[config.mk]
export PLATFORM = asap7
export DESIGN_NAME = counter_seq_ctrl
export DESIGN_NICKNAME = d
export VERILOG_FILES = /design/src/rtl/counter_seq_ctrl.sv
export SDC_FILE = /design/constraint.sdc
export NUM_CORES = 1
export LEC_CHECK = 0
export BUFFER_PORTS_ARGS = -buffer_cell BUFx3_ASAP7_75t_R
export CAP_MARGIN = 20
export CORE_AREA = 1 1 7.5 7.7
export CORNER = BC
export CTS_CLUSTER_DIAMETER = 40
export DETAILED_ROUTE_END_ITERATION = 6
export DIE_AREA = 0 0 8.5 8.7
export SLEW_MARGIN = 0
export SYNTH_ARGS = -nofsm -noshare
export SYNTH_HDL_FRONTEND = slang
export SYNTH_SLANG_ARGS = --single-unit
export TNS_END_PERCENT = 20
[constraint.sdc]
# times in ps, capacitances in fF
create_clock -name clock -period 200 [get_ports clock]
set_clock_uncertainty 10 [all_clocks]
set_input_delay 20 -clock clock [delete_from_list [all_inputs] [get_ports clock]]
set_output_delay 20 -clock clock [all_outputs]
set_load 0.5 [all_outputs]
[src/rtl/counter_seq_ctrl.sv]
// counter_seq_ctrl
// Drives enable/direction of an external up/down counter so that its value
// walks to a commanded target, dwells there for DWELL cycles, then pulses done.
// Optional macro COUNTER_SEQ_PINGPONG_EN adds a RETURN leg back to the origin.
//
// Ports:
//   clock      in   rising-edge clock
//   reset      in   asynchronous active-high reset
//   start      in   command strobe, sampled only while idle
//   target     in   destination value, captured on accepted start
//   abort      in   cancels the current command from any state
//   sum        in   live counter value fed back from the counter
//   counter_en out  counter enable (combinational, stops exactly on target)
//   add_or_sub out  counter direction, 1 = up, 0 = down (registered)
//   busy       out  high while a command is in progress (registered)
//   done       out  one-cycle completion pulse (registered)
module counter_seq_ctrl #(
  parameter int unsigned WIDTH = 4,
  parameter int unsigned DWELL = 2
) (
  input  logic             clock,
  input  logic             reset,
  input  logic             start,
  input  logic [WIDTH-1:0] target,
  input  logic             abort,
  input  logic [WIDTH-1:0] sum,
  output logic             counter_en,
  output logic             add_or_sub,
  output logic             busy,
  output logic             done
);

  localparam int unsigned DWELL_W = 8;

  typedef enum logic [1:0] {
    S_IDLE   = 2'd0,
    S_RUN    = 2'd1,
`ifdef COUNTER_SEQ_PINGPONG_EN
    S_HOLD   = 2'd2,
    S_RETURN = 2'd3
`else
    S_HOLD   = 2'd2
`endif
  } state_t;

  state_t               state_q, state_d;
  logic [WIDTH-1:0]     tgt_q, tgt_d;
  logic                 dir_q, dir_d;
  logic [DWELL_W-1:0]   dwell_q, dwell_d;
  logic                 busy_q, done_q, done_d;
`ifdef COUNTER_SEQ_PINGPONG_EN
  logic [WIDTH-1:0]     origin_q, origin_d;
`endif

  // State and output registers
  always_ff @(posedge clock or posedge reset) begin
    if (reset) begin
      state_q  <= S_IDLE;
      tgt_q    <= '0;
      dir_q    <= 1'b1;
      dwell_q  <= '0;
      busy_q   <= 1'b0;
      done_q   <= 1'b0;
`ifdef COUNTER_SEQ_PINGPONG_EN
      origin_q <= '0;
`endif
    end else begin
      state_q  <= state_d;
      tgt_q    <= tgt_d;
      dir_q    <= dir_d;
      dwell_q  <= dwell_d;
      busy_q   <= (state_d != S_IDLE);
      done_q   <= done_d;
`ifdef COUNTER_SEQ_PINGPONG_EN
      origin_q <= origin_d;
`endif
    end
  end

  // Next-state, next-register values and the combinational counter enable
  always_comb begin
    state_d    = state_q;
    tgt_d      = tgt_q;
    dir_d      = dir_q;
    dwell_d    = dwell_q;
    done_d     = 1'b0;
    counter_en = 1'b0;
`ifdef COUNTER_SEQ_PINGPONG_EN
    origin_d   = origin_q;
`endif
    if (abort) begin
      // Abort beats everything, including a simultaneous start in idle
      state_d = S_IDLE;
    end else begin
      case (state_q)
        S_IDLE: begin
          if (start) begin
            tgt_d = target;
`ifdef COUNTER_SEQ_PINGPONG_EN
            origin_d = sum;
`endif
            // Magnitude compare so the counter never wraps; equal keeps direction
            if (target > sum) begin
              dir_d = 1'b1;
            end else if (target < sum) begin
              dir_d = 1'b0;
            end
            state_d = S_RUN;
          end
        end
        S_RUN: begin
          counter_en = (sum != tgt_q);
          if (sum == tgt_q) begin
            dwell_d = DWELL_W'(DWELL);
            state_d = S_HOLD;
          end
        end
        S_HOLD: begin
          dwell_d = dwell_q - DWELL_W'(1);
          if (dwell_q == DWELL_W'(1)) begin
`ifdef COUNTER_SEQ_PINGPONG_EN
            dir_d   = ~dir_q;
            state_d = S_RETURN;
`else
            done_d  = 1'b1;
            state_d = S_IDLE;
`endif
          end
        end
`ifdef COUNTER_SEQ_PINGPONG_EN
        S_RETURN: begin
          counter_en = (sum != origin_q);
          if (sum == origin_q) begin
            done_d  = 1'b1;
            state_d = S_IDLE;
          end
        end
`endif
        default: state_d = S_IDLE;
      endcase
    end
  end

  assign add_or_sub = dir_q;
  assign busy       = busy_q;
  assign done       = done_q;

endmodule

==> impl_metrics.yaml, run 1 <==
run_status:
  status: "finished, final reports clean"
timing:
  rsz0062_at_grt: "no"
  setup_violations: 0
  min_period_ps: 192.1
  fmax_mhz: 5207
  hold_violations: 0
  slew_violations: 0
  worst_slack_ps: 7.934
  worst_slew_pin_slew_ps: 109.8
  min_period_over_period: 0.9603
  setup_tns_ps: 0
  slew_headroom: 0.6569
grt:
  use_m2: 0.1257
  grt_pass1_vias: 1178
  grtUsagem3: 0.09863
  grt_start_max_net_pins: 18
  grt_pass1_wl_um: 497
  gr-total-overflow: 0
  grt_util_all_layers: 0.05354
  grtUsagem4: 0.01807
  grt.busiest_layer: "M2"
synthesis:
  ys_ff_latch: 17
  synthAdderAreaFrac: 0
  ys_warn_count: 1
  yosys.area_share.simple: 0.2644
  synth-xor-area-share: 0.06038
  syn_avg_cell_area_um2: 0.1423
  synth_compound_area_frac: 0.2095
  ys_seq_area_frac: 0.4044
  syn-instance-count: 112
  synth.distinct_cells: 33
  synth_area_um2: 15.94
  synth_comb_area_leader: "simple AND/OR/NAND/NOR gates"
finish:
  syn_to_final_growth_pct: 32.02
  nets: 176
  diodes: 0
  drive_above_1_share: 0.4049
  num-fill-cells: 239
flow_run:
  cap_viol_max_count: 0
critical_path:
  cp.required_ps: 170
  crit_arrival_ps: 162
  crit_slowest_cell: "DFFASRHQNx1"
  cp-end-kind: "output pin"
  crit_buf_inv: 1
  critPathKind: "reg -> out"
  slowest_delay_ps: 49
  crit_chain: "XOR2x2 > AND4x2 > NOR2x1 > BUFx3"
  crit_path_start_kind: "register"
  crit_family: "flip-flops"
  crit_fanout: 3
floorplanning:
  fp.dieW_um: 8.500
  dieArea_um2: 73.95
  start_util: 0.3827
  die_h_um: 8.700
  std_cell_rows: 24
  coreArea_um2: 41.64
  ios: 16
detailed_routing:
  m3WireLength_um: 143
  antenna_left: 0
  viasPerCell: 5.630
  drc: 0
  avgRoutedWirePerCell_um: 1.374
  drt_iter0_markers: 20
  vias: 1188
  dr_wl_m4_um: 17
  wl_um: 290
  route.layer.m2.wl_um: 120
  firstDrtPassIters: 3
clock_tree:
  cts_tree: "built"
  clockBufferDepth: 2
  clk_latency_ps: 33
  root_buffer: "BUFx2"
  htree_levels: 1
  cts_sinks: 17
  numCtsBuffers: 3
  cts.reportedPaths.clkPinSlew_ps: 23
power_and_ir_drop:
  peakVddDrop_v: 0.003259
  leakage_uw: 0.01090
  power.density_nw_per_um2: 22340
place:
  gp_congestion: 0.4767
  dp_hpwl_um: 225.2
  portBuffers: 15
  place_worst_setup_slack_ps: 23.71
min_path:
  hold_path.class: "in -> reg"
-- worst register-to-register path, stage delays in order, from the launching register on --
cell and delay [ps]:
DFFASRHQNx1 54, AND4x2 34, AND5x2 37, AND3x1 21
AO21x2 12
-- timing repair --
action | CTS | global route
pin swaps | 1 | 0
hold buffers | 8 | 0
endpoints found under the setup margin | 1 | 1
gates resized for setup | 0 | 1
setup buffers | 2 | 2
hold endpoints to repair | 21 | 0
-- state kept, by name, indices dropped and copies added, names as in the netlist --
signal and count:
busy 1, done 1, add_or_sub 1, dwell_q 8, state_q 2, tgt_q 4
-- cells in the mapped netlist --
| cell | count | area share |
|---|---|---|
| AND2x2 | 8 | 0.044 |
| OA221x2 | 1 | 0.015 |
| NOR2x1 | 3 | 0.016 |
| NAND2x2 | 1 | 0.0091 |
| OR2x2 | 1 | 0.0055 |
| OR4x1 | 1 | 0.0064 |
| OR3x1 | 1 | 0.0055 |
| AND4x2 | 2 | 0.015 |
| XNOR2x2 | 1 | 0.010 |
| AOI221x1 | 1 | 0.013 |
| AND5x2 | 1 | 0.018 |
| AO21x1 | 6 | 0.033 |
| BUFx6f | 1 | 0.0091 |
| OR5x1 | 2 | 0.015 |
| OA31x2 | 1 | 0.014 |
| AO22x1 | 2 | 0.016 |
| AOI21x1 | 4 | 0.029 |
| AO221x1 | 1 | 0.0091 |
| NAND2x1 | 11 | 0.060 |
| XOR2x2 | 5 | 0.050 |
| AOI211x1 | 1 | 0.011 |
| INVx1 | 18 | 0.049 |
| NAND3x1 | 1 | 0.010 |
| AO21x2 | 2 | 0.013 |
| OA22x2 | 1 | 0.0091 |
| OA21x2 | 4 | 0.026 |
| AO32x1 | 1 | 0.0073 |
| OAI21x1 | 2 | 0.015 |
| OR3x2 | 1 | 0.0064 |
| DFFASRHQNx1 | 17 | 0.40 |
| TIEHIx1 | 1 | 0.0027 |
| AND3x1 | 5 | 0.027 |
| AND4x1 | 4 | 0.026 |
-- cell families (layout without fill, tap and decap cells) --
logic type,Yosys count,after routing
compound gates,27,27
flops,17,17
buf+inv,19,54
other cells,1,17
xor+xnor,6,6
simple gates,42,42
-- stage by stage --
stage	power, uW	area (um2)	cells	hold WS [ps]	utilization
global route	485.3	21.04	211	0.6278	0.5053
finish	470.1	21.04	211	1.982	0.5053
floorplan	320.2	16.64	128	14.88	-
CTS	468.0	20.85	209	0.8286	0.5007
detailed placement	363.6	19.64	195	26.48	0.4716
global placement	361.7	19.64	195	26.48	0.4716
-- layer usage --
| layer | vias to the layer above | share of wire |
|---|---|---|
| M7 | - | 0 |
| M6 | 0 | 0 |
| M5 | 0 | 0.031 |
| M4 | 13 | 0.059 |
| M3 | 49 | 0.49 |
| M2 | 655 | 0.41 |
| M1 | 471 | - |
-- area by class of cell --
class                      instances  area, um2  share of cell area
timing repair buffer              32      2.683              0.1275
sequential                        17      6.444              0.3063
inverter                          18     0.8019             0.03812
multi-input combinational         75      8.515              0.4047
clock buffer                       4     0.4520             0.02148
tap                               48      1.400             0.06653
tie                               17     0.7436             0.03534
-- where the power goes --
part,internal [uW],leakage [uW],switching [uW]
sequential,152,0.00194,31.9
clock,54.0,0.000359,43.2
combinational,106,0.00860,82.6
total,312,0.0109,158
-- cell usage in the layout, fill, tap and decap left out, types with 3 or more instances in the layout --
cell	n
NAND2x1	11
OA21x2	4
BUFx3	24
XOR2x2	5
AND4x1	4
NOR2x1	3
BUFx2	11
AO21x1	6
TIEHIx1	17
INVx1	17
AOI21x1	4
DFFASRHQNx1	17
AND3x1	5
AND2x2	8
-- path summary, 6_finish.rpt --
| check | start | endpoint | slack [ps] | cells after the start |
|---|---|---|---|---|
| setup reg to reg | dwell_q[3] | dwell_q[7] | 22 | 4 |
| hold / removal | abort | state_q[0] | 2 | 3 |
| hold reg to reg | tgt_q[3] | tgt_q[3] | 40 | 2 |
| max in group asynchronous | reset | add_or_sub | 125 | 3 |
| min in group asynchronous | reset | dwell_q[0] | 9 | 3 |
| setup / recovery | tgt_q[3] | counter_en | 8 | 4 |
(Power assumes the default switching activity.)
==> inputs of run 2 (changes only) <==
--- a/config.mk
+++ b/config.mk
@@ -12,6 +12,7 @@
 export CTS_CLUSTER_DIAMETER = 40
 export DETAILED_ROUTE_END_ITERATION = 6
 export DIE_AREA = 0 0 8.5 8.7
+export MAX_ROUTING_LAYER = M5
 export SLEW_MARGIN = 0
 export SYNTH_ARGS = -nofsm -noshare
 export SYNTH_HDL_FRONTEND = slang
==> impl_metrics.yaml, run 2 (synthesized netlist as in run 1, its figures left out) <==
power_and_ir_drop:
  peakVddDrop_v: 0.003457
  power.density_nw_per_um2: 22290
  leakage_uw: 0.01081
grt:
  grt_util_all_layers: 0.06891
  grt_start_max_net_pins: 18
  gr-total-overflow: 0
  grt_pass1_vias: 1170
  grt_pass1_wl_um: 497
min_path:
  hold_path.class: "in -> reg"
critical_path:
  crit_slowest_cell: "DFFASRHQNx1"
  crit_buf_inv: 2
  crit_fanout: 8
  cp.required_ps: 170
  crit_family: "flip-flops"
  crit_path_start_kind: "register"
  crit_chain: "INVx2 > OR3x1 > NOR2x1 > BUFx3"
  slowest_delay_ps: 54
  critPathKind: "reg -> out"
  cp-end-kind: "output pin"
  crit_arrival_ps: 161
place:
  dp_hpwl_um: 223.8
  placed_area_um2: 19.64
  gp_congestion: 0.5018
  portBuffers: 15
clock_tree:
  cts_sinks: 17
  root_buffer: "BUFx2"
  cts_tree: "built"
  clockBufferDepth: 2
  numCtsBuffers: 3
  clk_latency_ps: 33
  htree_levels: 1
  cts.reportedPaths.clkPinSlew_ps: 23
timing:
  worst_slew_pin_slew_ps: 108.0
  rsz0062_at_grt: "no"
  holdWs_ps: 1.594
  slew_violations: 0
  slew_headroom: 0.6624
  setup_violations: 0
  fmax_mhz: 5249
  min_period_ps: 190.5
  setup_tns_ps: 0
  hold_violations: 0
  min_period_over_period: 0.9526
finish:
  layout_commonest_cell: "BUFx3"
  final_cell_mix: "BUFx3, INVx1, DFFASRHQNx1, TIEHIx1"
  final_area_um2: 20.95
  drive_above_1_share: 0.4012
  diodes: 0
  nets: 175
  reg_top3: "dwell_q x8, tgt_q x4, state_q x2"
  largest_reg_flops: 8
  syn_to_final_growth_pct: 31.47
  top_register: "dwell_q"
detailed_routing:
  dr_wl_m4_um: 13
  m3WireLength_um: 139
  vias: 1170
  drt_iter0_markers: 27
  firstDrtPassIters: 2
  avgRoutedWirePerCell_um: 1.367
  viasPerCell: 5.571
  drc: 0
  route.layer.m2.wl_um: 125
  wl_um: 287
  antenna_left: 0
flow_run:
  cap_viol_max_count: 0
floorplanning:
  ios: 16
  std_cell_rows: 24
  fp.dieW_um: 8.500
  start_util: 0.3827
  die_h_um: 8.700
  dieArea_um2: 73.95
  coreArea_um2: 41.64
run_status:
  status: "finished, final reports clean"
[run 2: stage by stage]
step                setup WS [ps]  total power, uW  utilization  std cells
global route                5.063            482.9       0.5032        210
floorplan                   21.15            320.2            -        128
global placement            24.24            361.7       0.4716        195
CTS                        0.3546            467.3       0.5007        209
detailed placement          22.88            363.3       0.4716        195
finish                      9.489            467.0       0.5032        210
[run 2: final cells by class]
class | count | area [um2]
Inverter | 18 | 0.8019
Sequential cell | 17 | 6.444
Tie cell | 17 | 0.7436
Multi-Input combinational cell | 75 | 8.515
Fill cell | 248 | 20.69
Timing Repair Buffer | 31 | 2.595
Tap cell | 48 | 1.400
Clock buffer | 4 | 0.4520
[run 2: tightest hold or removal path, stage by stage]
cell and delay (ps):
BUFx3 12, OR3x1 19, OAI21x1 8
[run 2: worst paths after layout]
kind                            start    endpoint  slack [ps]  cells past startpoint
hold / removal                  abort  state_q[0]           2                      3
max in group asynchronous       reset  add_or_sub         127                      3
setup reg to reg           dwell_q[3]  dwell_q[7]          22                      4
hold reg to reg              tgt_q[0]    tgt_q[0]          41                      2
min in group asynchronous       reset  dwell_q[0]           9                      3
setup / recovery           state_q[1]  counter_en           9                      4
[run 2: routing by layer]
metal / vias up / share of wire / GRT usage
M7: - / 0 / -
M6: 0 / 0 / -
M5: 0 / 0.028 / 0.01854
M4: 13 / 0.045 / 0.01515
M3: 38 / 0.48 / 0.09778
M2: 650 / 0.44 / 0.1283
M1: 469 / - / -
[run 2: timing repair]
action	4_1_cts	5_1_grt
resized for setup	0	1
hold buffers	8	0
endpoints found under the setup margin	1	1
pin swaps	1	0
hold endpoints to repair	21	0
setup buffers	2	1
[run 2: report_power, final]
group,leakage (uW),internal (uW),switching (uW)
clock network,0.000359,54.0,42.7
logic,0.00851,105,81.5
registers,0.00194,152,31.9
total,0.0108,311,156
==> inputs of run 3 (changes only) <==
--- a/config.mk
+++ b/config.mk
@@ -7,12 +7,13 @@
 export LEC_CHECK = 0
 export BUFFER_PORTS_ARGS = -buffer_cell BUFx3_ASAP7_75t_R
 export CAP_MARGIN = 20
-export CORE_AREA = 1 1 7.5 7.7
+export CORE_AREA = 1 1 6.4 6.6
 export CORNER = BC
 export CTS_CLUSTER_DIAMETER = 40
 export DETAILED_ROUTE_END_ITERATION = 6
-export DIE_AREA = 0 0 8.5 8.7
+export DIE_AREA = 0 0 7.4 7.6
 export MAX_ROUTING_LAYER = M5
+export PLACE_DENSITY = 0.79
 export SLEW_MARGIN = 0
 export SYNTH_ARGS = -nofsm -noshare
 export SYNTH_HDL_FRONTEND = slang
==> impl_metrics.yaml, run 3 (synthesized netlist as in run 1, its figures left out) <==
place:
  dp_hpwl_um: 206.7
  gp_congestion: 0.5718
  placed_area_um2: 19.32
  portBuffers: 15
clock_tree:
  numCtsBuffers: 3
  cts.reportedPaths.clkPinSlew_ps: 23
  clockBufferDepth: 2
  clk_latency_ps: 33
  htree_levels: 1
  cts_sinks: 17
  root_buffer: "BUFx2"
  cts_tree: "built"
detailed_routing:
  dr_wl_m4_um: 17
  vias: 1146
  route.layer.m2.wl_um: 104
  avgRoutedWirePerCell_um: 1.337
  highest_layer: "M5"
  m3WireLength_um: 138
  viasPerCell: 5.673
  drt_iter0_markers: 16
  drc: 0
  wl_um: 270
  antenna_left: 0
  firstDrtPassIters: 4
grt:
  grt_pass1_wl_um: 448
  grt_util_all_layers: 0.08104
  grt_pass1_vias: 1098
  grt_start_max_net_pins: 18
  gr-total-overflow: 0
floorplanning:
  dieArea_um2: 56.24
  die_h_um: 7.600
  ios: 16
  coreArea_um2: 28.87
  fp.dieW_um: 7.400
  std_cell_rows: 20
  start_util: 0.5520
finish:
  top_register: "dwell_q"
  drive_above_1_share: 0.4012
  final_cell_mix: "BUFx3, INVx1, DFFASRHQNx1, TIEHIx1"
  diodes: 0
  nets: 175
  largest_reg_flops: 8
  final_area_um2: 20.72
  reg_top3: "dwell_q x8, tgt_q x4, state_q x2"
  layout_commonest_cell: "BUFx3"
  syn_to_final_growth_pct: 30.01
timing:
  hold_violations: 0
  slew_violations: 0
  slew_headroom: 0.6823
  setup_tns_ps: 0
  setup_violations: 0
  min_period_ps: 194.0
  fmax_mhz: 5156
  min_period_over_period: 0.9698
  rsz0062_at_grt: "no"
  worst_slew_pin_slew_ps: 101.7
power_and_ir_drop:
  leakage_uw: 0.01084
  power.density_nw_per_um2: 22280
  peakVddDrop_v: 0.01116
critical_path:
  crit_arrival_ps: 164
  crit_path_start_kind: "register"
  crit_fanout: 4
  critPathKind: "reg -> out"
  cp-end-kind: "output pin"
  cp.required_ps: 170
min_path:
  hold_path.class: "in -> reg"
flow_run:
  cap_viol_max_count: 0
run_status:
  status: "finished, final reports clean"
run 3: changes by cell type in the layout (fill, tap and decap cells not counted):
cell   delta
INVx2     -1
OR3x2     +1
INVx1     +1
OR3x1     -1
run 3: cell type report:
class	count	area, um2
Multi-Input combinational cell	75	8.529
Sequential cell	17	6.444
Tie cell	17	0.7436
Timing Repair Buffer	31	2.595
Clock buffer	4	0.4520
Tap cell	40	1.166
Fill cell	142	8.150
Inverter	18	0.7873
run 3: final timing paths:
check,from,endpoint,slack (ps),depth (start not counted)
worst min register to register,tgt_q[3],tgt_q[3],40,2
min in group asynchronous,reset,dwell_q[3],7,3
worst max-delay path,state_q[1],counter_en,6,5
max in group asynchronous,reset,add_or_sub,129,3
worst min-delay path,target[1],tgt_q[1],1,3
worst max register to register,dwell_q[0],dwell_q[5],10,4
run 3: repair_timing:
action | in CTS | in global routing
endpoints found under the hold margin | 20 | 4
hold buffers | 5 | 3
resized for setup | 0 | 1
setup buffers | 0 | 4
endpoints found under the setup margin | 0 | 1
run 3: worst max-delay path, stage by stage, from the launching register on:
cell         delay [ps]
DFFASRHQNx1          51
INVx1                11
BUFx3                17
OR3x2                29
NOR2x1                9
BUFx3                13
run 3: per-stage QoR:
stage | instances | power, uW | worst slack, ps | util | hold slack, ps
floorplan | 128 | 320.2 | 21.15 | - | 14.88
global placement | 186 | 354.6 | 18.72 | 0.6692 | 26.46
detailed placement | 186 | 357.8 | 15.49 | 0.6692 | 26.45
CTS | 195 | 454.3 | 0.002082 | 0.6975 | 0.2880
global route | 202 | 473.8 | 1.825 | 0.7177 | 0.08792
finish | 202 | 461.6 | 6.050 | 0.7177 | 1.134
run 3: where the power goes:
group	internal (uW)	leakage (uW)	switching (uW)	total, uW
Clock	54.0	0.000359	41.7	95.7
Combinational	99.7	0.00855	77.8	177
Sequential	152	0.00194	36.1	188
run 3: routing by layer:
metal  GRT usage  up-vias
M3        0.1196       51
M2        0.1403      610
M6             -        0
M1             -      469
M4       0.02257       16
M7             -        -
M5       0.02392        0
